### src/rtl/wb_multi_port_arbiter.sv
// wb_multi_port_arbiter: merges NUM_PORTS core req/ack channels onto one Wishbone B4 classic master
module wb_multi_port_arbiter #(
  parameter int NUM_PORTS      = 2,
  parameter int ADDR_WIDTH     = 32,
  parameter int DATA_WIDTH     = 32,
  parameter int ARB_MODE       = 1,
  parameter int TIMEOUT_CYCLES = 255
) (
  input  logic                              clk,
  input  logic                              rst_n,
  input  logic [NUM_PORTS-1:0]              req_i,
  input  logic [NUM_PORTS-1:0]              we_i,
  input  logic [NUM_PORTS*ADDR_WIDTH-1:0]   addr_i,
  input  logic [NUM_PORTS*DATA_WIDTH-1:0]   wdata_i,
  input  logic [NUM_PORTS*DATA_WIDTH/8-1:0] sel_i,
  output logic [DATA_WIDTH-1:0]             rdata_o,
  output logic [NUM_PORTS-1:0]              ack_o,
  output logic [NUM_PORTS-1:0]              err_o,
  output logic                              wb_cyc_o,
  output logic                              wb_stb_o,
  output logic                              wb_we_o,
  output logic [ADDR_WIDTH-1:0]             wb_addr_o,
  output logic [DATA_WIDTH-1:0]             wb_data_o,
  output logic [DATA_WIDTH/8-1:0]           wb_sel_o,
  input  logic [DATA_WIDTH-1:0]             wb_data_i,
  input  logic                              wb_ack_i,
  input  logic                              wb_err_i
);
  localparam int SW = DATA_WIDTH / 8;
  localparam int GW = NUM_PORTS > 1 ? $clog2(NUM_PORTS) : 1;
  localparam int CW = $clog2(TIMEOUT_CYCLES + 2);
  typedef enum logic [1:0] {IDLE, BUSY, RESP} state_t;
  state_t                 st_q, st_d;
  logic [GW-1:0]          ptr_q, ptr_d, g_q, g_d, pick, idx;
  logic [CW-1:0]          cnt_q, cnt_d;
  logic                   cyc_q, cyc_d, we_q, we_d, timeout;
  logic [ADDR_WIDTH-1:0]  addr_q, addr_d;
  logic [DATA_WIDTH-1:0]  wdat_q, wdat_d, rdata_q, rdata_d;
  logic [SW-1:0]          sel_q, sel_d;
  logic [NUM_PORTS-1:0]   ack_q, ack_d, err_q, err_d;
  int                     base;
  assign base    = ARB_MODE != 0 ? int'(ptr_q) + 1 : 0;
  assign timeout = TIMEOUT_CYCLES != 0 && int'(cnt_q) + 1 == TIMEOUT_CYCLES;
  // descending scan: the last hit is the first port in search order
  always_comb begin
    pick = '0;
    idx  = '0;
    for (int i = NUM_PORTS - 1; i >= 0; i--) begin
      idx = GW'((base + i) % NUM_PORTS);
      if (req_i[idx]) pick = idx;
    end
  end
  always_comb begin
    st_d    = st_q;
    ptr_d   = ptr_q;
    g_d     = g_q;
    cnt_d   = cnt_q;
    cyc_d   = cyc_q;
    we_d    = we_q;
    addr_d  = addr_q;
    wdat_d  = wdat_q;
    sel_d   = sel_q;
    rdata_d = rdata_q;
    ack_d   = '0;
    err_d   = '0;
    case (st_q)
      IDLE: if (|req_i) begin
        st_d   = BUSY;
        ptr_d  = pick;
        g_d    = pick;
        cnt_d  = '0;
        cyc_d  = 1'b1;
        we_d   = we_i[pick];
        addr_d = addr_i[int'(pick)*ADDR_WIDTH +: ADDR_WIDTH];
        wdat_d = wdata_i[int'(pick)*DATA_WIDTH +: DATA_WIDTH];
        sel_d  = sel_i[int'(pick)*SW +: SW];
      end
      BUSY: begin
        cnt_d = cnt_q + CW'(1);
        if (wb_ack_i || wb_err_i || timeout) begin
          st_d       = RESP;
          cyc_d      = 1'b0;
          rdata_d    = (wb_ack_i || wb_err_i) ? wb_data_i : '0;
          ack_d[g_q] = 1'b1;
          err_d[g_q] = wb_err_i || !wb_ack_i;
        end
      end
      RESP: begin
        st_d  = IDLE;
        cnt_d = '0;
      end
      default: st_d = IDLE;
    endcase
  end
  always_ff @(posedge clk or negedge rst_n)
    if (!rst_n) begin
      st_q    <= IDLE;
      ptr_q   <= GW'(NUM_PORTS - 1);
      g_q     <= '0;
      cnt_q   <= '0;
      cyc_q   <= 1'b0;
      we_q    <= 1'b0;
      addr_q  <= '0;
      wdat_q  <= '0;
      sel_q   <= '0;
      rdata_q <= '0;
      ack_q   <= '0;
      err_q   <= '0;
    end else begin
      st_q    <= st_d;
      ptr_q   <= ptr_d;
      g_q     <= g_d;
      cnt_q   <= cnt_d;
      cyc_q   <= cyc_d;
      we_q    <= we_d;
      addr_q  <= addr_d;
      wdat_q  <= wdat_d;
      sel_q   <= sel_d;
      rdata_q <= rdata_d;
      ack_q   <= ack_d;
      err_q   <= err_d;
    end
  assign wb_cyc_o  = cyc_q;
  assign wb_stb_o  = cyc_q;
  assign wb_we_o   = we_q;
  assign wb_addr_o = addr_q;
  assign wb_data_o = wdat_q;
  assign wb_sel_o  = sel_q;
  assign rdata_o   = rdata_q;
  assign ack_o     = ack_q;
  assign err_o     = err_q;
endmodule

### config.mk
export PLATFORM = ihp-sg13g2
export DESIGN_NAME = wb_multi_port_arbiter
export DESIGN_NICKNAME = d
export VERILOG_FILES = /design/src/rtl/wb_multi_port_arbiter.sv
export SDC_FILE = /design/constraint.sdc
export NUM_CORES = 1
export LEC_CHECK = 0
export ABC_AREA = 1
export BUFFER_PORTS_ARGS = -buffer_cell sg13g2_buf_2
export CORE_MARGIN = 20
export CORE_UTILIZATION = 50
export DETAILED_ROUTE_END_ITERATION = 6
export PLACE_DENSITY = 0.91
export SLEW_MARGIN = 20
export SYNTH_ARGS = -nofsm -noshare
export SYNTH_HDL_FRONTEND = slang
export SYNTH_SLANG_ARGS = --single-unit
### constraint.sdc
create_clock -name clk -period 2 [get_ports clk]
set_clock_uncertainty 0.2 [all_clocks]
set_input_delay 0.4 -clock clk [delete_from_list [all_inputs] [get_ports clk]]
set_output_delay 0.4 -clock clk [all_outputs]
set_load 0.02 [all_outputs]
==> Yosys cells after proc, flatten, opt, wreduce, memory -nomap -nowiden <==
Cells that the tools add are included.
W data, S select, Z words.
{ "totals": {"reg_bits": 119, "output_inout_bits": 107, "wordCells": 67} }
{ "classes": {"n_addsub": 4, "order_cmp": 5, "eq_ne": 5, "n_shift": 3, "mux": 23, "n_bitwise": 1, "reduce_logical": 14} }
{ "ops": {"columns": ["op", "count"], "rows": [
  ["$shiftx A64 B7 Y32", 2],
  ["$mux W32", 1],
  ["$pmux W9 S3", 1],
  ["$mux W2", 6],
  ["$mux W1", 11],
  ["$add A9 B1 Y10 const B", 1],
  ["$eq A10 B8 Y1 const B", 1],
  ["$add A9 B1 Y9 const B", 1],
  ["$mux W9", 1],
  ["$lt A1 B2 Y1 const B", 4],
  ["$reduce_and A2 Y1", 4],
  ["$shiftx A8 B4 Y4", 1],
  ["$ne A2 B2 Y1 const B", 2],
  ["$pmux W2 S2", 1],
  ["$logic_or A1 B1 Y1", 3],
  ["$reduce_and A3 Y1", 1],
  ["$reduce_bool A3 Y1", 1],
  ["$add A1 B1 Y1 const B", 2],
  ["$and A2 B2 Y2", 1],
  ["$eq A2 B1 Y1 const B", 1],
  ["$eq A2 B2 Y1 const B", 1],
  ["$logic_not A2 Y1", 1],
  ["$pmux W1 S2", 1],
  ["$reduce_bool A2 Y1", 1],
  ["5 further kinds", 5]
]} }

==> Logic depth before layout (Yosys ltp) <==
Gate-level depths: netlist of run 1.
{ "depth": {"ltp_word": 8, "ltp_mapped": 11} }

==> Least setup slack after synthesis of run 1 <==
OpenSTA, ideal clock, no wires.
{ "synth_timing": {"kind": "input to register", "start": "input port req_i[0]", "end": "register addr_q[0] (netlist: wb_addr_o[0])", "setup_ns": 0.119, "arrival_time_ns": 1.016, "required_ns": 1.681, "path_slack_ns": 0.665, "stages": 9, "path_buffers": 3, "cell_sequence": "nor2_1 > inv_1 > nand3_1 > buf_1 > nor2b_1 > buf_1 > buf_1 > nand2_1 > nand3_1"} }
{ "synth_between": {"elab_chain_len": 5} }
{ "synth_lines": {"columns": ["item", "line", "text"], "rows": [
  ["start, declared", "11", "input logic [NUM_PORTS-1:0] req_i,"],
  ["$mux W1 (not written as such) (2 in series)", "50", "if (req_i[idx]) pick = idx;"],
  ["$mux W1 (2 in series)", "50", null],
  ["$shiftx A64 B7 Y32", "74", "addr_d = addr_i[int'(pick)*ADDR_WIDTH +: ADDR_WIDTH];"],
  ["end signal, assigned", "116", "addr_q <= addr_d;"],
  ["end, declared", "37", "logic [ADDR_WIDTH-1:0] addr_q, addr_d;"]
]} }
Parallel ways exist; a longest one is shown, timed or not. The select of a mux whose other input is x is not followed.
A chain may end at the register's enable or synchronous reset.

==> Final worst setup path of run 1 <==
{ "layout_timing": {"start": "register st_q[0]", "end": "register wdat_q[31] (netlist: wb_data_o[31])"} }
{ "layout_between": {"elab_chain_len": 2} }
{ "layout_lines": {"columns": ["item", "line", "text"], "rows": [
  ["start, declared", "33", "state_t st_q, st_d;"],
  ["start signal, assigned", "110", "st_q <= st_d;"],
  ["$logic_not A2 Y1", "66", "case (st_q)"],
  ["$reduce_and A2 Y1 (no source line)", null, null],
  ["end signal, assigned", "117", "wdat_q <= wdat_d;"],
  ["end, declared", "38", "logic [DATA_WIDTH-1:0] wdat_q, wdat_d, rdata_q, rdata_d;"]
]} }
No other way between the ends.

==> results.cfg, run 1 <==
[synthesis]
synth-seq-area-share = 0.586
ys_types = 22
syn_nets = 778
synth.top_cell.area_share = 0.586
synth_seq_cells = 119
synth_area_per_cell_sq_um = 16.5
syn_inst = 602
syn_area_sq_um = 9950
yosysTopAreaCell = dfrbpq_1
yosysWarnings = 1
synth_area_leaders = dfrbpq_1 (59%), nand2_1 (16%), nand3_1 (9.6%), nand2_2 (6.1%), buf_1 (2.3%)

[floorplan]
nWellTaps = 0
io_pins = 283
initial_utilization = 0.520
num_rows = 36
dieArea_sq_um = 32800
die_y_um = 181
chipWidth_um = 181
coreArea_sq_um = 19100

[job]
max_cap_violations = 0

[hold_path]
hold_depth = 3
min-delay-start = addr_i[10]
hold_path.class = in -> reg
worstHoldEndpoint = wb_addr_o[10]

[placement]
dp.cells = 925
routabilityCongestion = 0.644
io_buffer_count = 282
dp_hpwl_mm = 22.0

[clock_tree]
cts-root-buf = buf_8
clk_path_buf_depth = 3
cts_buffers = 49
cts_max_level = 5
path_clk_slew_ps = 20
cts_tree = done
clk_latency_ps = 360
cts_sinks = 119
ctsResizeCount = 0

[setup_path]
arrival_ps = 1840
start_kind = flop
rrSetupSlack_ps = 200
cp_max_fo = 8
cp_data_required_time_ps = 2050
cp-end-kind = flop
reg2reg_depth = 8
critPathKind = reg -> reg
rr_startpoint = st_q[0]
r2r-end = wb_data_o[31]

[timing]
min_period_over_period = 0.898
period_needed_ps = 1800
rsz0062_at_grt = false
setup_viol = 0
slew_violations = 0
fin_hold_ws_ps = 24.3
relSlewSlack = 0.902
finalHoldViolCount = 0
tns_ps = 0
tightestPinTransition_ps = 245
fmax_mhz = 557
drv_fanout = 1

[pwr]
leakage_uw = 0.415
powerDensity_nw_per_um2 = 797
power_switching_uw = 3400
power_uw = 11800
clkPwrFrac = 0.281
p_int_uw = 8410
p_comb_frac = 0.285
sw_frac_of_total = 0.288
peakVddDrop_mv = 22.1
seqPwrFrac = 0.433

[final_layout]
antennaDiodeCount = 0
fin_cells = 1018
final_layout_size_suffix_gt1_frac = 0.389
fin_util = 0.774
seqCellArea_sq_um = 5830
syn2layout_area_growth_pct = 49.0
fin_nets = 1187
nFillCells = 760
multiInputGateArea_sq_um = 3620

[route]
dr.max_layer_used = Metal5
drt_first_iter_violations = 270
drc = 0
wl_mm = 29.7
viasPerCell = 5.49
ant_nets = 0
wl_per_cell_um = 29.2
metal2_length_mm = 15.5
wl_metal4_mm = 1.42
dr.pass1.iters = 4
vias = 5593
wl_metal3_mm = 12.8

[global_routing]
grt_remaining_overflow = 0
grt_pass1_vias = 5526
grt_use_total = 0.112
antenna_found_initial = 0
grt_pass1_wl_mm = 40.9
grt_max_degree = 17

[run_status]
violations = max-fanout violations
status = finished with violations
==> logic make-up after synthesis <==
logic type / count (synthesis) / synth area share
simple gates: 410 / 0.345
flops: 119 / 0.586
buf+inv: 54 / 0.0500
compound gates: 18 / 0.0173
xor+xnor: 1 / 0.00146
==> registers in the layout, summed over array words and instances (netlist names) <==
name and cells:
st_q 2, rdata_o 32, wb_addr_o 32, wb_we_o 1, wb_sel_o 4, cnt_q 9, wb_cyc_o 1, ack_o 2
wb_data_o 32, g_q 1, err_o 2, ptr_q 1
==> power by group through the flow <==
| stage | Clock [uW] | Combinational (uW) | Sequential (uW) |
|---|---|---|---|
| 2_1_floorplan | 0 | 1350 | 5600 |
| 3_3_place_gp | 0 | 3110 | 5080 |
| 3_5_place_dp | 0 | 3210 | 5100 |
| 4_1_cts | 3310 | 3240 | 5100 |
| 5_1_grt | 3460 | 3660 | 5190 |
| 6_report | 3320 | 3370 | 5120 |
==> how the worst max path moves through the flow <==
stage	from	endpoint	slack, ps
after CTS	cnt_q[1]	rdata_o[31]	350
after floorplan	req_i[0]	wb_addr_o[0]	660
final	st_q[0]	wb_data_o[31]	200
after global routing	st_q[0]	wb_data_o[31]	100
after detailed placement	req_i[0]	wb_addr_o[20]	260
after global placement	req_i[0]	wb_addr_o[21]	310
==> worst max-delay path: stages (launching register included) <==
cell and delay (ps):
dfrbpq_1 160, inv_1 80, nand3_1 170, buf_1 170
buf_1 160, buf_1 170, nand2_1 60, nand3_1 100
dlygate4sd3_1 410
==> through the flow <==
stage | worst slack [ps] | instance area (sq um)
after floorplan | 665 | 9950
after global routing | 101 | 14800
after CTS | 346 | 14200
after detailed placement | 263 | 12700
final | 203 | 14800
after global placement | 308 | 12700
==> layer usage <==
| layer | global-route usage | vias to the layer above |
|---|---|---|
| Metal1 | - | 2864 |
| Metal3 | 0.180 | 177 |
| Metal4 | 0 | 2 |
| Metal2 | 0.277 | 2550 |
| Metal5 | 0 | - |
==> synthesized netlist by cell type <==
| cell type | instances |
|---|---|
| buf_16 | 3 |
| nor2b_1 | 4 |
| nand2_1 | 222 |
| nor2_1 | 10 |
| xnor2_1 | 1 |
| nor3_2 | 2 |
| buf_1 | 32 |
| nand4_1 | 4 |
| nand3_1 | 105 |
| inv_1 | 16 |
| nand2_2 | 56 |
| o21ai_1 | 6 |
| and3_1 | 1 |
| a22oi_1 | 1 |
| a21oi_1 | 9 |
| nor2_2 | 2 |
| dfrbpq_1 | 119 |
| nor3_1 | 3 |
| buf_8 | 1 |
| buf_2 | 2 |
| a21o_1 | 2 |
| nand3b_1 | 1 |
==> final cells by class <==
| cell class | instances | area share |
|---|---|---|
| Clock buffer | 49 | 0.102 |
| Timing Repair Buffer | 396 | 0.252 |
| Clock inverter | 9 | 0.00331 |
| Inverter | 16 | 0.00588 |
| Sequential cell | 119 | 0.393 |
| Multi-Input combinational cell | 429 | 0.244 |
==> layout by cell type (no fill, tap or decap), types with 6 or more instances in the layout <==
cell             n
a21oi_1          9
buf_1           74
buf_16          16
buf_2          286
buf_8           34
dfrbpq_1       119
dlygate4sd3_1   35
inv_1           25
nand2_1        222
nand2_2         56
nand3_1        105
nor2_1          10
o21ai_1          6
==> what timing repair did <==
item                                   4_1_cts  5_1_grt
setup buffers                                0        0
hold buffers                                 0       35
endpoints found under the hold margin        0       31
Note: power is estimated with default switching activity, not from simulation.
==> inputs of run 2 (changes only) <==
CELL_PAD_IN_SITES_DETAIL_PLACEMENT = 1   (was default)
CELL_PAD_IN_SITES_GLOBAL_PLACEMENT = 2   (was default)
CORE_UTILIZATION = 31   (was 50)
PLACE_DENSITY = 0.92   (was 0.91)
==> results.cfg, run 2 (synthesis results as in run 1) <==
[global_routing]
antenna_found_initial = 0
grt_pass1_wl_mm = 44.6
grt_use_total = 0.0838
grt_max_degree = 17
grt_remaining_overflow = 0
grt_pass1_vias = 5942

[timing]
min_period_over_period = 0.802
finalHoldViolCount = 0
fmax_mhz = 623
tightestPinTransition_ps = 252
tns_ps = 0
setup_viol = 0
fin_ws_ps = 396
period_needed_ps = 1600
rsz0062_at_grt = false
drv_fanout = 1
relSlewSlack = 0.900
slew_violations = 0

[pwr]
p_int_uw = 8360
sw_frac_of_total = 0.288
leakage_uw = 1.05
power_switching_uw = 3380
powerDensity_nw_per_um2 = 802
peakVddDrop_mv = 14.6
clkPwrFrac = 0.284
seqPwrFrac = 0.434
p_comb_frac = 0.282

[setup_path]
arrival_ps = 1650
cp_max_fo = 8
slowest_stage = buf_1
cp_data_required_time_ps = 2050
max_stage_delay_ps = 260
cp-end-kind = flop
start_kind = flop
critPathKind = reg -> reg
cp_common_cell = nand2_2
critical_path.cell_chain = nand2_2 -> nor2_2 -> nand4_1 -> nand3_1 -> nand2_2 -> nand2_2 -> buf_1 -> nand2_2 -> nand2_2

[route]
wl_mm = 31.0
wl_metal3_mm = 14.8
drc = 0
vias = 5442
metal2_length_mm = 16.0
ant_nets = 0
dr.pass1.iters = 4
viasPerCell = 5.42
wl_metal4_um = 205
wl_per_cell_um = 30.9
drt_first_iter_violations = 187

[job]
max_cap_violations = 0

[clock_tree]
cts_tree = done
hold_buffers = 8
cts_buffers = 49
path_clk_slew_ps = 30
cts_setup_buffers = 0
cts-root-buf = buf_8
clk_path_buf_depth = 3
clk_latency_ps = 370
cts_max_level = 5
cts_sinks = 119
ctsResizeCount = 0

[floorplan]
dieArea_sq_um = 48000
coreArea_sq_um = 31000
num_rows = 46
initial_utilization = 0.320
nWellTaps = 0
die_y_um = 219
chipWidth_um = 219
io_pins = 283

[final_layout]
syn2layout_area_growth_pct = 47.2
layout_common_cells = buf_2 (291), nand2_1 (222), dfrbpq_1 (119)
final_layout_size_suffix_gt1_frac = 0.400
antennaDiodeCount = 0
final_common_cell = buf_2
fin_nets = 1173

[run_status]
status = finished with violations
violations = max-fanout violations

[placement]
routabilityCongestion = 0.639
dp_slack_ps = 146
dp_hpwl_mm = 24.8
io_buffer_count = 282

[hold_path]
hold_path.class = in -> reg
run 2: cell count changes in the layout (fill, tap and decap cells not counted), sizes merged:
cell,delta
dlygate4sd3,-10
buf,-4
run 2: power by group through the flow:
| stage | sequential (uW) | clock, uW | combinational, uW |
|---|---|---|---|
| 4_1_cts | 5100 | 3370 | 3320 |
| 3_3_place_gp | 5080 | 0 | 3240 |
| 5_1_grt | 5180 | 3510 | 3630 |
| 2_1_floorplan | 5600 | 0 | 1350 |
| 3_5_place_dp | 5110 | 0 | 3300 |
| 6_report | 5090 | 3340 | 3310 |
run 2: worst paths after layout:
| check | start | to | slack (ps) | cells past startpoint |
|---|---|---|---|---|
| setup / recovery | cnt_q[2] | rdata_o[12] | 400 | 9 |
| min in group asynchronous | rst_n | rdata_o[10] | 50 | 1 |
| max in group asynchronous | rst_n | wb_addr_o[23] | 1020 | 3 |
| hold / removal | sel_i[3] | wb_sel_o[3] | 20 | 3 |
| hold reg to reg | rdata_o[9] | rdata_o[9] | 80 | 2 |
| setup reg to reg | cnt_q[2] | rdata_o[12] | 400 | 9 |
run 2: metrics by stage:
step	total power (uW)	area, sq um	cells	utilization	hold slack [ps]
final	11700	14600	1004	0.472	20.6
after global routing	12300	14600	1004	0.472	0.386
after CTS	11800	14400	987	0.463	0.373
after detailed placement	8410	12700	921	0.408	78.5
after global placement	8320	12700	921	0.408	74.8
after floorplan	6940	9950	602	-	66.1
run 2: layout make-up:
cell class | count | area (sq um)
clock buffer | 49 | 1500
fill | 2142 | 16400
timing repair buffer | 382 | 3550
sequential | 119 | 5830
clock inverter | 9 | 49.0
multi-input combinational | 429 | 3620
inverter | 16 | 87.1
run 2: worst max-delay path: cells and delay by family, from the launching register on:
family | cells | cell delay, ps
flops | 1 | 240
buf+inv | 1 | 260
simple gates | 8 | 790
run 2: metal layers:
layer	GRT usage	vias up	part of all wire
Metal5	0	-	0
Metal4	0.000827	0	0.0066
Metal3	0.143	40	0.48
Metal2	0.198	2569	0.52
Metal1	-	2833	-
==> inputs of run 3 (changes only) <==
CORE_UTILIZATION = 29   (was 31)
PLACE_DENSITY = 0.87   (was 0.92)
clock period = 1.6 ns   (was 2 ns; I/O delays follow)
==> results.cfg, run 3 (synthesis results as in run 1) <==
[timing]
fmax_mhz = 660
tns_ps = 0
period_needed_ps = 1520
min_period_over_period = 0.947
relSlewSlack = 0.895
setup_viol = 0
drv_fanout = 1
fin_hold_ws_ps = 61.0
finalHoldViolCount = 0
rsz0062_at_grt = false
slew_violations = 0
tightestPinTransition_ps = 264

[hold_path]
hold_path.class = in -> reg

[clock_tree]
clk_path_buf_depth = 3
cts_buffers = 49
cts_max_level = 5
cts_sinks = 119
cts-root-buf = buf_8
clk_latency_ps = 370
cts_tree = done
path_clk_slew_ps = 20

[pwr]
leakage_uw = 1.07
peakVddDrop_mv = 10.9
powerDensity_nw_per_um2 = 889

[global_routing]
grt_max_degree = 17
grt_pass1_vias = 6954
grt_use_total = 0.0983
antenna_found_initial = 0
grt_remaining_overflow = 0
grt_pass1_wl_mm = 55.7

[route]
metal2_length_mm = 20.3
ant_nets = 0
wl_mm = 37.8
viasPerCell = 5.48
wl_per_cell_um = 32.6
wl_metal4_mm = 1.36
drc = 0
vias = 6355
wl_metal3_mm = 16.1
drt_first_iter_violations = 254
dr.max_layer_used = Metal5
dr.pass1.iters = 4

[floorplan]
dieArea_sq_um = 50700
die_y_um = 225
initial_utilization = 0.297
io_pins = 283
num_rows = 48
nWellTaps = 0
chipWidth_um = 225
coreArea_sq_um = 33500

[setup_path]
max_stage_delay_ps = 390
arrival_ps = 1560
start_kind = flop
cp-end-kind = flop
critical_path.cell_chain = inv_1 -> nand3_1 -> buf_4 -> buf_2 -> buf_2 -> nand2_1 -> nand3_1 -> dlygate4sd3_1
critPathBufInv = 5
slowest_stage = dlygate4sd3_1
cp_data_required_time_ps = 1650
cp_max_fo = 8
critPathKind = reg -> reg
path_delay_family = buffers and inverters

[placement]
dpl_cell_area_sq_um = 12800
io_buffer_count = 282
dp.cells = 927
dp_hpwl_mm = 24.7
routabilityCongestion = 0.617

[final_layout]
fin_util = 0.514
final_layout_size_suffix_gt1_frac = 0.369
nFillCells = 2255
fin_cells = 1160
final_common_cell = buf_2
syn2layout_area_growth_pct = 73.3
fin_area_sq_um = 17200
antennaDiodeCount = 0
fin_nets = 1329
layout_common_cells = buf_2 (305), nand2_1 (222), dlygate4sd3_1 (171)

[run_status]
violations = max-fanout violations
status = finished with violations

[job]
max_cap_violations = 0
## run 3: what timing repair did
item / in CTS / in global routing
resized for setup: 0 / 10
setup endpoints to repair: 0 / 38
setup buffers: 0 / 4
hold buffers: 171 / 0
endpoints found under the hold margin: 102 / 0
## run 3: layer usage
layer | vias up | track usage
Metal4 | 5 | 0.00742
Metal1 | 3146 | -
Metal3 | 154 | 0.149
Metal2 | 3050 | 0.249
Metal5 | - | 0
## run 3: path summary, 6_finish.rpt
kind                             startpoint             to  slack [ps]  cells past startpoint
worst max register to register      st_q[1]   wb_data_o[9]          80                      8
worst min register to register  rdata_o[15]    rdata_o[15]          80                      2
max in group asynchronous             rst_n  wb_data_o[14]         710                      3
min in group asynchronous             rst_n          ptr_q         120                      2
worst min-delay path               wb_ack_i       err_o[0]          60                      3
worst max-delay path                st_q[1]   wb_data_o[9]          80                      8
## run 3: area by class of cell
type / instances / area [sq um] / share of cell area
clock inverter: 9 / 49.0 / 0.00284
multi-input combinational: 429 / 3630 / 0.210
sequential: 119 / 5830 / 0.338
inverter: 16 / 87.1 / 0.00505
clock buffer: 49 / 1500 / 0.0873
timing repair buffer: 538 / 6130 / 0.356
## run 3: power by group
| part | switching [uW] | internal [uW] |
|---|---|---|
| clock network | 1200 | 2980 |
| registers | 513 | 5890 |
| logic | 2730 | 2010 |
| total | 4440 | 10900 |
## run 3: stage by stage
step	total power, uW	setup WS, ps
after floorplan	8680	345
after global routing	16000	3.70
final	15300	84.2
after global placement	10500	113
after detailed placement	10600	15.8
after CTS	15200	20.9
## run 3: worst reg2reg max path, stage delays in order (launching register included)
cell,delay (ps)
dfrbpq_1,210
inv_1,50
nand3_1,80
buf_4,100
buf_2,110
buf_2,130
nand2_1,60
nand3_1,80
dlygate4sd3_1,390
